`src/rtl/bus_loader.sv`:
```
// Bank of COUNT registers loaded in parallel from a shared bus, with per-register
// freshness tracking, load statistics and floating-bus detection.
module bus_loader #(
  parameter int WIDTH       = 8,
  parameter int COUNT       = 8,
  parameter int TOTAL_WIDTH = WIDTH * COUNT
) (
  input  logic                         clk,
  input  logic                         reset_n,
  input  logic [WIDTH-1:0]             bus_in,
  input  logic                         bus_driven,
  input  logic [COUNT-1:0]             load,
  input  logic [COUNT-1:0]             ack,
  input  logic                         err_clear,
  output logic [TOTAL_WIDTH-1:0]       out,
  output logic [COUNT-1:0]             fresh,
  output logic [$clog2(COUNT+1)-1:0]   last_loaded,
  output logic [15:0]                  load_count,
  output logic                         float_err
);

  localparam int          IDX_W     = $clog2(COUNT + 1);
  localparam logic [15:0] COUNT_MAX = 16'hFFFF;

  logic                   any_load;
  logic                   float_event;
  logic [WIDTH-1:0]       capture_value;
  logic [IDX_W-1:0]       high_idx;
  logic [WIDTH*COUNT-1:0] packed_data;

  logic [COUNT-1:0]       fresh_reg, fresh_next;
  logic [IDX_W-1:0]       last_loaded_reg, last_loaded_next;
  logic [15:0]            load_count_reg, load_count_next;
  logic                   float_err_reg, float_err_next;

  assign any_load    = |load;
  assign float_event = any_load & ~bus_driven;
  // An undriven bus is pulled high, so loads capture all-ones.
  assign capture_value = bus_driven ? bus_in : {WIDTH{1'b1}};

  generate
    for (genvar gi = 0; gi < COUNT; gi++) begin : g_reg
      logic [WIDTH-1:0] data_reg;
      logic [WIDTH-1:0] data_next;

      always_comb begin
        data_next = data_reg;
        if (load[gi]) begin
          data_next = capture_value;
        end
      end

      always_ff @(posedge clk) begin
        if (!reset_n) begin
          data_reg <= '0;
        end else begin
          data_reg <= data_next;
        end
      end

      assign packed_data[gi*WIDTH +: WIDTH] = data_reg;
    end
  endgenerate

  // Highest asserted load bit wins; loop order makes later indices override.
  always_comb begin
    high_idx = '0;
    for (int i = 0; i < COUNT; i++) begin
      if (load[i]) begin
        high_idx = IDX_W'(i + 1);
      end
    end
  end

  always_comb begin
    // A load in the same cycle as an ack keeps the register fresh.
    fresh_next       = load | (fresh_reg & ~ack);
    last_loaded_next = any_load ? high_idx : last_loaded_reg;
    load_count_next  = load_count_reg;
    if (any_load && (load_count_reg != COUNT_MAX)) begin
      load_count_next = load_count_reg + 16'd1;
    end
    float_err_next = float_err_reg;
    if (float_event) begin
      float_err_next = 1'b1;
    end else if (err_clear) begin
      float_err_next = 1'b0;
    end
  end

  always_ff @(posedge clk) begin
    if (!reset_n) begin
      fresh_reg       <= '0;
      last_loaded_reg <= '0;
      load_count_reg  <= '0;
      float_err_reg   <= 1'b0;
    end else begin
      fresh_reg       <= fresh_next;
      last_loaded_reg <= last_loaded_next;
      load_count_reg  <= load_count_next;
      float_err_reg   <= float_err_next;
    end
  end

  assign out         = TOTAL_WIDTH'(packed_data);
  assign fresh       = fresh_reg;
  assign last_loaded = last_loaded_reg;
  assign load_count  = load_count_reg;
  assign float_err   = float_err_reg;

endmodule

```
`config.mk`:
```
export PLATFORM = ihp-sg13g2
export DESIGN_NAME = bus_loader
export DESIGN_NICKNAME = d
export VERILOG_FILES = /design/src/rtl/bus_loader.sv
export SDC_FILE = /design/constraint.sdc
export NUM_CORES = 1
export LEC_CHECK = 0
export BUFFER_PORTS_ARGS = -buffer_cell sg13g2_buf_2
export CORE_MARGIN = 20
export CORE_UTILIZATION = 53
export CTS_CLUSTER_SIZE = 8
export DETAILED_ROUTE_END_ITERATION = 6
export GPL_TIMING_DRIVEN = 0
export PLACE_DENSITY = 0.91
export SETUP_SLACK_MARGIN = 0.02
export SLEW_MARGIN = 5
export SYNTH_ARGS = -nofsm -noshare
export SYNTH_HDL_FRONTEND = slang
export SYNTH_SLANG_ARGS = --single-unit
```
`constraint.sdc`:
```
create_clock -name clk -period 1.5 [get_ports clk]
set_clock_uncertainty 0.1 [all_clocks]
set_input_delay 0.3 -clock clk [delete_from_list [all_inputs] [get_ports clk]]
set_output_delay 0.3 -clock clk [all_outputs]
set_load 0.05 [all_outputs]
```
==> results of run 1 <==
==> final cells by class <==
| class | instances | area, um2 |
|---|---|---|
| buffer | 31 | 230 |
| clock buffer | 17 | 392 |
| clock inverter | 3 | 16.3 |
| fill | 684 | 3980 |
| inverter | 15 | 81.6 |
| multi-input combinational | 321 | 2810 |
| sequential | 93 | 4560 |
| tie | 93 | 675 |
| timing repair buffer | 153 | 1330 |
==> Yosys cell counts <==
| cell type | count | area, um2 |
|---|---|---|
| nand4_1 | 7 | 76.2 |
| nor2b_1 | 10 | 90.7 |
| a21oi_1 | 18 | 163 |
| and4_1 | 1 | 14.5 |
| tiehi | 1 | 7.26 |
| nand3_1 | 10 | 90.7 |
| nor3_1 | 6 | 54.4 |
| and2_1 | 9 | 81.6 |
| inv_1 | 15 | 81.6 |
| nor2_1 | 82 | 595 |
| or4_1 | 4 | 58.1 |
| and3_1 | 3 | 38.1 |
| a21o_1 | 1 | 12.7 |
| a221oi_1 | 4 | 58.1 |
| nor4_2 | 2 | 43.5 |
| nand2_1 | 74 | 537 |
| nand2b_1 | 3 | 27.2 |
| o21ai_1 | 71 | 644 |
| nand3b_1 | 2 | 25.4 |
| buf_1 | 28 | 203 |
| buf_2 | 3 | 27.2 |
| dfrbpq_1 | 93 | 4560 |
| mux2_1 | 4 | 72.6 |
| or3_1 | 1 | 12.7 |
| a22oi_1 | 1 | 10.8 |
| nor4_1 | 8 | 87.1 |
==> what timing repair did <==
| item | CTS | global route |
|---|---|---|
| setup buffers | 1 | 0 |
| endpoints found under the setup margin | 2 | 6 |
| resized for setup | 1 | 2 |
| pin swaps | 0 | 1 |
==> metrics by stage <==
stage               setup TNS [ns]  worst slack, ns
floorplan                        0            0.102
global placement                 0           0.0276
detailed placement           -3.04           -0.134
CTS                              0           0.0382
global route                     0           0.0201
finish                           0            0.115
==> layer usage <==
metal | wire [um] | GRT usage [%]
Metal4 | 1100 | 0.459
Metal5 | 0 | 0
Metal3 | 7790 | 14.2
Metal2 | 9670 | 25.5
==> power breakdown <==
group	internal, uW	switching [uW]	total [uW]
clock	810	596	1410
sequential	3510	57.3	3560
combinational	183	490	674
total	4500	1140	5640
==> worst register-to-register path, delay by kind of cell (launching register included) <==
kind	cells	stage delay (ns)
DFF	1	0.19
muxes	1	0.19
buffers and inverters	3	0.35
and+or+nand+nor	3	0.44
==> how the worst max path moves through the flow <==
| stage | slack (ns) | cells after the start | endpoint |
|---|---|---|---|
| floorplan | 0.10 | 5 | load_count[12]$_SDFFE_PN0P_ |
| global placement | 0.03 | 6 | load_count[14]$_SDFFE_PN0P_ |
| detailed placement | -0.13 | 7 | load_count[10]$_SDFFE_PN0P_ |
| CTS | 0.04 | 7 | load_count[12]$_SDFFE_PN0P_ |
| global route | 0.02 | 4 | load_count[3]$_SDFFE_PN0P_ |
| finish | 0.11 | 7 | load_count[12]$_SDFFE_PN0P_ |
==> placed cells by master (no fill, tap or decap), drive strengths merged, types with 2 or more instances in the layout <==
cell    Yosys  layout
inv        15      18
o21ai      71      71
nor2b      10      10
nand2b      3       3
nor2       82      82
and3        3       3
a21oi      18      18
nor4       10      10
nand3b      2       2
and2        9       9
a221oi      4       4
nand4       7       7
nor3        6       6
buf        31     201
mux2        4       4
nand3      10      10
tiehi       1      93
or4         4       4
nand2      74      74
dfrbpq     93      93
==> cells by family (layout without fill, tap and decap cells) <==
kind of cell / Yosys count / after routing / synth area share, %
AOI/OAI and AO/OA: 95 / 95 / 11.6
buffers and inverters: 46 / 219 / 4.07
DFF: 93 / 93 / 59.4
muxes: 4 / 4 / 0.946
other: 1 / 93 / 0.0946
and+or+nand+nor: 222 / 222 / 23.9
==> impl_metrics.py, run 1 <==
metrics = {
    "die": {
        "die_x_um": 160,
        "num_io_pins": 121,
        "rows": 31,
        "core_area_um2": 14100,
        "initial_core_util_pct": 54.5,
        "fp.dieH_um": 160,
        "nWellTaps": 0,
        "die_area_um2": 25700,
    },
    "detailed_routing": {
        "ant_nets": 0,
        "wire_per_inst_um": 25.6,
        "dr.pass1.iters": 4,
        "vias": 4088,
        "vias_per_cell": 5.63,
        "dr.first_iter.drc_count": 247,
        "wl_mm": 18.6,
        "drcViolationCount": 0,
    },
    "worst_setup_path": {
        "cp-start-kind": "flip-flop",
        "crit_top_cell": "buf_2",
        "cp.required_ns": 1.62,
        "crit_family": "simple AND/OR/NAND/NOR gates",
        "critPathMaxFanout": 8,
        "rr_startpoint": "load_count[0]$_SDFFE_PN0P_",
        "worstSetupEndpointType": "flip-flop",
        "critical_path_class": "flip-flop to flip-flop",
        "rr_endpoint": "load_count[12]$_SDFFE_PN0P_",
        "r2r_cells": 7,
        "worst_path_max_delay_cell": "dfrbpq_1",
        "worst-endpoint-arrival_ns": 1.50,
        "path_cells": "buf_2, and4_1, nand3_1, buf_2, buf_2, nor4_2, mux2_1",
        "startpoint": "load_count[0]$_SDFFE_PN0P_",
        "cp_num_buf_inv": 3,
        "critical_path.max_stage_delay_ns": 0.19,
        "reg2reg_slack_ns": 0.11,
    },
    "sta": {
        "drv_fanout": 1,
        "drv_slew": 0,
        "fmax_mhz": 722,
        "whs_ns": 0.0799,
        "min_period_ns": 1.39,
        "hold_violations": 0,
        "tightest_slew_ns": 0.622,
        "period_share_pct": 92.4,
        "rsz0062_at_grt": "no",
        "finalSetupViolations": 0,
        "maxSlewHeadroom_pct": 75.2,
    },
    "global_route": {
        "grt_pass1_vias": 4071,
        "grt_use_total_pct": 9.68,
        "grt_pass1_wl_mm": 28.0,
        "antenna_found_initial": 0,
        "grt_max_degree": 17,
        "grt_overflow": 0,
    },
    "power_and_ir_drop": {
        "p_leak_uw": 0.301,
        "ir_drop_mv": 11.4,
        "power.total_uw": 5640,
        "powerDensity_nw_per_um2": 560,
    },
    "min_path": {
        "worstHoldEndpoint": "fresh[6]$_SDFF_PN0_",
        "hold_path.class": "primary input to flip-flop",
        "hp-start": "ack[6]",
        "min_path_cells": 4,
    },
    "synth": {
        "synth_cell_type_count": 26,
        "synth-seq-area-share_pct": 59.4,
        "yosysWarnings": 1,
        "syn_inst": 461,
        "synth_area_um2": 7670,
        "syn_avg_cell_area_um2": 16.6,
        "synth-seq-cells": 93,
    },
    "clock_network": {
        "cts.sinks": 93,
        "cts_made_buffers": 17,
        "insertion_delay_ns": 0.33,
        "clk_pin_slew_ns": 0.04,
        "htree_levels": 4,
        "clock_tree.root_cell": "buf_4",
        "cts_tree": "built",
        "clock_path_buffers": 2,
        "holdBufCountCts": 0,
    },
    "final_layout": {
        "largest_register_ffs": 64,
        "post-route-util_pct": 71.7,
        "nNetsFinal": 753,
        "diodes": 0,
        "syn_to_final_growth_pct": 31.5,
        "drive_above_1_share_pct": 19.8,
        "fin_area_um2": 10100,
        "instances_no_fill": 726,
    },
    "placed_design": {
        "dpl.hpwl_mm": 14.9,
        "portBuffers": 119,
        "place.gp.congestion": 0.548,
        "dp_cells": 705,
        "placedInstanceArea_um2": 9660,
    },
    "run": {
        "drv_cap": 0,
    },
    "status": {
        "violations": "max-fanout violations",
        "status": "complete, but fails checks",
    },
}
Power figures use the tool's default switching activity.
==> inputs of run 2 (changes only) <==
HOLD_SLACK_MARGIN = 0.03   (was default)
REMOVE_ABC_BUFFERS = 1   (was default)
==> run 2 against run 1 <==
Compared with the run above: the flow still finishes with violations (max-fanout violations); sequential share of layout area up 0.15 points; sequential power about the same; clock-buffer cell count unchanged; utilization down 0.25 points; wire length down 2.4%; global-route usage down 0.39 points; first-iteration DRC count up 2.4%; worst hold slack better by 0.0033 ns; via count down 2.1%; critical path depth up 3; sequential cell count unchanged; highest routed layer unchanged.
==> impl_metrics.py, run 2 (synthesized netlist as in run 1, its figures left out) <==
metrics = {
    "global_route": {
        "grt_pass1_wl_mm": 26.8,
        "grt_pass1_vias": 3814,
        "grt_use_total_pct": 9.29,
        "grt_max_degree": 17,
        "grt_overflow": 0,
        "antenna_found_initial": 0,
    },
    "min_path": {
        "hold_path.class": "primary input to flip-flop",
    },
    "sta": {
        "fmax_mhz": 696,
        "tightest_slew_ns": 0.496,
        "rsz0062_at_grt": "yes",
        "drv_fanout": 1,
        "hold_violations": 0,
        "fin_ws_ns": 0.0633,
        "maxSlewHeadroom_pct": 80.2,
        "period_share_pct": 95.8,
        "drv_slew": 0,
        "setup-tns-final_ns": 0,
        "finalSetupViolations": 0,
        "min_period_ns": 1.44,
    },
    "final_layout": {
        "diodes": 0,
        "syn_to_final_growth_pct": 31.1,
        "drive_above_1_share_pct": 20.5,
        "layout_commonest_cell": "buf_2",
        "nNetsFinal": 744,
        "fin_area_um2": 10100,
        "final_cell_mix": "buf_2 (123), dfrbpq_1 (93), tiehi (93)",
        "largest_register_ffs": 64,
    },
    "detailed_routing": {
        "drcViolationCount": 0,
        "wire_per_inst_um": 25.3,
        "dr.pass1.iters": 6,
        "vias_per_cell": 5.58,
        "vias": 4002,
        "wl_mm": 18.1,
        "ant_nets": 0,
        "dr.first_iter.drc_count": 253,
    },
    "clock_network": {
        "cts_tree": "built",
        "cts_made_buffers": 17,
        "clock_tree.root_cell": "buf_4",
        "cts.sinks": 93,
        "insertion_delay_ns": 0.33,
        "clk_pin_slew_ns": 0.03,
        "htree_levels": 4,
        "clock_path_buffers": 2,
    },
    "worst_setup_path": {
        "path_cells": "buf_2, buf_1, buf_4, nor4_2, and2_1, buf_1, buf_1, buf_2, or4_1, a221oi_1",
        "cp.required_ns": 1.59,
        "critical_path_class": "primary input to flip-flop",
        "critPathMaxFanout": 8,
        "worstSetupEndpointType": "flip-flop",
        "crit_top_cell": "buf_1",
        "worst-endpoint-arrival_ns": 1.52,
        "cp-start-kind": "primary input",
        "critical_path.max_stage_delay_ns": 0.22,
        "worst_path_max_delay_cell": "or4_1",
    },
    "status": {
        "status": "complete, but fails checks",
        "violations": "max-fanout violations",
    },
    "die": {
        "num_io_pins": 121,
        "nWellTaps": 0,
        "rows": 31,
        "fp.dieH_um": 160,
        "core_area_um2": 14100,
        "initial_core_util_pct": 54.5,
        "die_area_um2": 25700,
        "die_x_um": 160,
    },
    "power_and_ir_drop": {
        "ir_drop_mv": 9.64,
        "p_leak_uw": 0.312,
        "powerDensity_nw_per_um2": 561,
    },
    "placed_design": {
        "place.gp.congestion": 0.543,
        "dp_slack_ns": -0.485,
        "dpl.hpwl_mm": 14.4,
        "portBuffers": 120,
        "placedInstanceArea_um2": 9550,
    },
    "run": {
        "drv_cap": 0,
    },
}
==> run 2: cell count changes in the layout (fill, tap and decap cells not counted) <==
| cell | previous run | this run |
|---|---|---|
| nor4_2 | 3 | 4 |
| nor4_1 | 7 | 6 |
| nor3_2 | 0 | 1 |
| nor3_1 | 6 | 5 |
| buf_4 | 1 | 3 |
| buf_2 | 124 | 123 |
| buf_1 | 60 | 50 |
==> run 2: final timing paths <==
path	from	endpoint	slack [ns]	depth (start not counted)
worst min register to register	fresh[0]$_SDFF_PN0_	fresh[0]$_SDFF_PN0_	0.21	2
worst max register to register	load_count[0]$_SDFFE_PN0P_	load_count[12]$_SDFFE_PN0P_	0.10	6
worst max-delay path	load[1]	load_count[14]$_SDFFE_PN0P_	0.06	10
worst min-delay path	ack[0]	fresh[0]$_SDFF_PN0_	0.08	4
==> run 2: worst max-delay path: cells and delay by family <==
kind,cells,cell delay [ns]
AOI/OAI and AO/OA,1,0.13
buffers and inverters,6,0.73
and+or+nand+nor,3,0.36
==> run 2: what timing repair did <==
item / CTS / global route
setup buffers: 1 / 5
hold buffers: 0 / 0
pin swaps: 0 / 3
resized for setup: 5 / 4
endpoints found under the setup margin: 10 / 7
cloned: 0 / 0
==> run 2: final cells by class <==
type | instances | area [um2]
sequential | 93 | 4560
clock inverter | 3 | 16.3
inverter | 15 | 81.6
tie | 93 | 675
multi-input combinational | 321 | 2820
fill | 648 | 4010
clock buffer | 17 | 392
timing repair buffer | 175 | 1510
==> run 2: metal layers <==
layer / vias up / wire length, um / track usage [%] / part of all wire [%]
Metal3: 195 / 7260 / 13.2 / 40
Metal5: - / 0 / 0 / 0
Metal4: 0 / 1110 / 0.124 / 6.1
Metal2: 1775 / 9750 / 25.3 / 54
Metal1: 2032 / - / - / -
==> run 2: per-stage QoR <==
| stage | total power (uW) | instances | hold slack (ns) | util, % |
|---|---|---|---|---|
| 2_1_floorplan | 3980 | 522 | 0.287 | - |
| 3_3_place_gp | 4210 | 642 | 0.194 | 65.4 |
| 3_5_place_dp | 4250 | 691 | 0.201 | 67.9 |
| 4_1_cts | 5660 | 712 | 0.0712 | 71.0 |
| 5_1_grt | 5800 | 717 | 0.0677 | 71.5 |
| 6_report | 5640 | 717 | 0.0831 | 71.5 |
==> run 2: power by group <==
part           total (uW)  internal, uW  switching (uW)
logic                 663           181             482
registers            3560          3510            56.4
clock network        1410           809             602
==> inputs of run 3 (changes only) <==
CAP_MARGIN = 20   (was default)
CTS_BUF_LIST = sg13g2_buf_8 sg13g2_buf_16   (was default)
==> run 3 against run 2 <==
Compared with the run above: the flow still finishes with violations (max-fanout violations); clock power grew 65%; register-to-register slack better by 0.03 ns; first-iteration DRC count down 9.1%; via count increased by 1.4%; sequential share of layout area decreased by 1.5 points; non-clock buffer count fell by 2; die area unchanged; combinational power up 0.6%; critical path depth fell by 1; largest cell class unchanged.
==> impl_metrics.py, run 3 (synthesized netlist as in run 1, its figures left out) <==
metrics = {
    "worst_setup_path": {
        "path_cells": "buf_2, buf_1, nor4_2, and2_1, buf_1, buf_2, buf_4, or4_1, a221oi_1",
        "r2r_cells": 5,
        "worstSetupEndpointType": "flip-flop",
        "cp.required_ns": 1.54,
        "worst_path_max_delay_cell": "buf_1",
        "cp-start-kind": "primary input",
        "critPathMaxFanout": 8,
        "worst-endpoint-arrival_ns": 1.45,
        "critical_path.max_stage_delay_ns": 0.22,
        "critical_path_class": "primary input to flip-flop",
    },
    "sta": {
        "setup-tns-final_ns": 0,
        "finalSetupViolations": 0,
        "maxSlewHeadroom_pct": 80.1,
        "drv_slew": 0,
        "drv_fanout": 1,
        "min_period_ns": 1.41,
        "fmax_mhz": 710,
        "tightest_slew_ns": 0.498,
        "period_share_pct": 93.9,
        "hold_violations": 0,
        "rsz0062_at_grt": "no",
    },
    "status": {
        "status": "complete, but fails checks",
        "violations": "max-fanout violations",
    },
    "placed_design": {
        "dpl.hpwl_mm": 14.4,
        "place.gp.congestion": 0.543,
        "portBuffers": 120,
        "placedInstanceArea_um2": 9550,
    },
    "clock_network": {
        "holdBufCountCts": 0,
        "cts.sinks": 93,
        "htree_levels": 4,
        "cts_tree": "built",
        "clock_tree.root_cell": "buf_8",
        "clock_path_buffers": 2,
        "cts_made_buffers": 17,
        "insertion_delay_ns": 0.29,
        "clk_pin_slew_ns": 0.03,
    },
    "final_layout": {
        "drive_above_1_share_pct": 21.0,
        "regArea_um2": 4560,
        "multi_input_area_um2": 2830,
        "syn_to_final_growth_pct": 35.7,
        "fin_area_um2": 10400,
        "largest_register_ffs": 64,
        "nNetsFinal": 742,
        "layout_commonest_cell": "buf_2",
        "final_cell_mix": "buf_2 (124), dfrbpq_1 (93), tiehi (93)",
        "fillers": 606,
        "diodes": 0,
    },
    "run": {
        "drv_cap": 0,
    },
    "die": {
        "nWellTaps": 0,
        "die_area_um2": 25700,
        "num_io_pins": 121,
        "fp.dieH_um": 160,
        "initial_core_util_pct": 54.5,
        "die_x_um": 160,
        "core_area_um2": 14100,
        "rows": 31,
    },
    "global_route": {
        "antenna_found_initial": 0,
        "grt_pass1_vias": 3910,
        "grt_pass1_wl_mm": 27.7,
        "grt_use_total_pct": 9.64,
        "grt_overflow": 0,
        "grt_max_degree": 17,
    },
    "detailed_routing": {
        "ant_nets": 0,
        "dr.first_iter.drc_count": 230,
        "vias": 4060,
        "dr.pass1.iters": 4,
        "wl_mm": 18.6,
        "drcViolationCount": 0,
        "wire_per_inst_um": 26.0,
        "vias_per_cell": 5.68,
    },
    "power_and_ir_drop": {
        "ir_drop_mv": 6.34,
        "powerDensity_nw_per_um2": 631,
        "p_leak_uw": 0.302,
        "power.total_uw": 6570,
    },
    "min_path": {
        "hold_path.class": "primary input to flip-flop",
        "min_path_cells": 4,
    },
}
==> run 3: changes by cell type in the layout (fill, tap and decap cells not counted) <==
cell    previous run  this run
and4_2             0         1
and4_1             1         0
buf_16             0        16
buf_8             16         1
buf_2            123       124
buf_1             50        46
==> run 3: stage by stage <==
| step | instances | hold WS [ns] | util [%] | worst slack, ns |
|---|---|---|---|---|
| 2_1_floorplan | 522 | 0.287 | - | -0.0704 |
| 3_3_place_gp | 642 | 0.194 | 65.4 | -0.759 |
| 3_5_place_dp | 691 | 0.201 | 67.9 | -0.485 |
| 4_1_cts | 711 | 0.103 | 73.5 | 0.0314 |
| 5_1_grt | 715 | 0.115 | 74.0 | 0.0380 |
| 6_report | 715 | 0.120 | 74.0 | 0.0920 |
==> run 3: path summary, 6_finish.rpt <==
| path | start | to | slack [ns] |
|---|---|---|---|
| setup / recovery | load[0] | load_count[14]$_SDFFE_PN0P_ | 0.09 |
| hold / removal | ack[0] | fresh[0]$_SDFF_PN0_ | 0.12 |
| setup reg to reg | load_count[1]$_SDFFE_PN0P_ | load_count[12]$_SDFFE_PN0P_ | 0.13 |
| hold reg to reg | fresh[0]$_SDFF_PN0_ | fresh[0]$_SDFF_PN0_ | 0.20 |
==> run 3: layout make-up <==
type                    instances  share of cell area [%]
clock inverters                 3                   0.157
flip-flops and latches         93                    43.8
inverters                      15                   0.785
clock buffers                  17                    7.20
tie cells                      93                    6.49
multi-input cells             321                    27.1
repair buffers                173                    14.4
==> run 3: repair_timing <==
action	in CTS	in global routing
setup buffers	1	4
gates resized for setup	6	7
setup endpoints to repair	13	7
pin swaps	0	2
==> run 3: report_power, final <==
part           internal, uW  switching, uW
registers              3510           56.3
logic                   181            487
clock network          1600            733
==> run 3: critical path, delay by kind of cell <==
family	cells	cell delay, ns
compound gates	1	0.14
buf+inv	5	0.61
simple gates	3	0.39
==> run 3: layer usage <==
metal | GRT usage (%) | up-vias | routed length [um]
Metal5 | 0 | - | 3
Metal4 | 0.565 | 2 | 1000
Metal3 | 13.5 | 174 | 7540
Metal2 | 26.2 | 1854 | 10100
Metal1 | - | 2030 | -
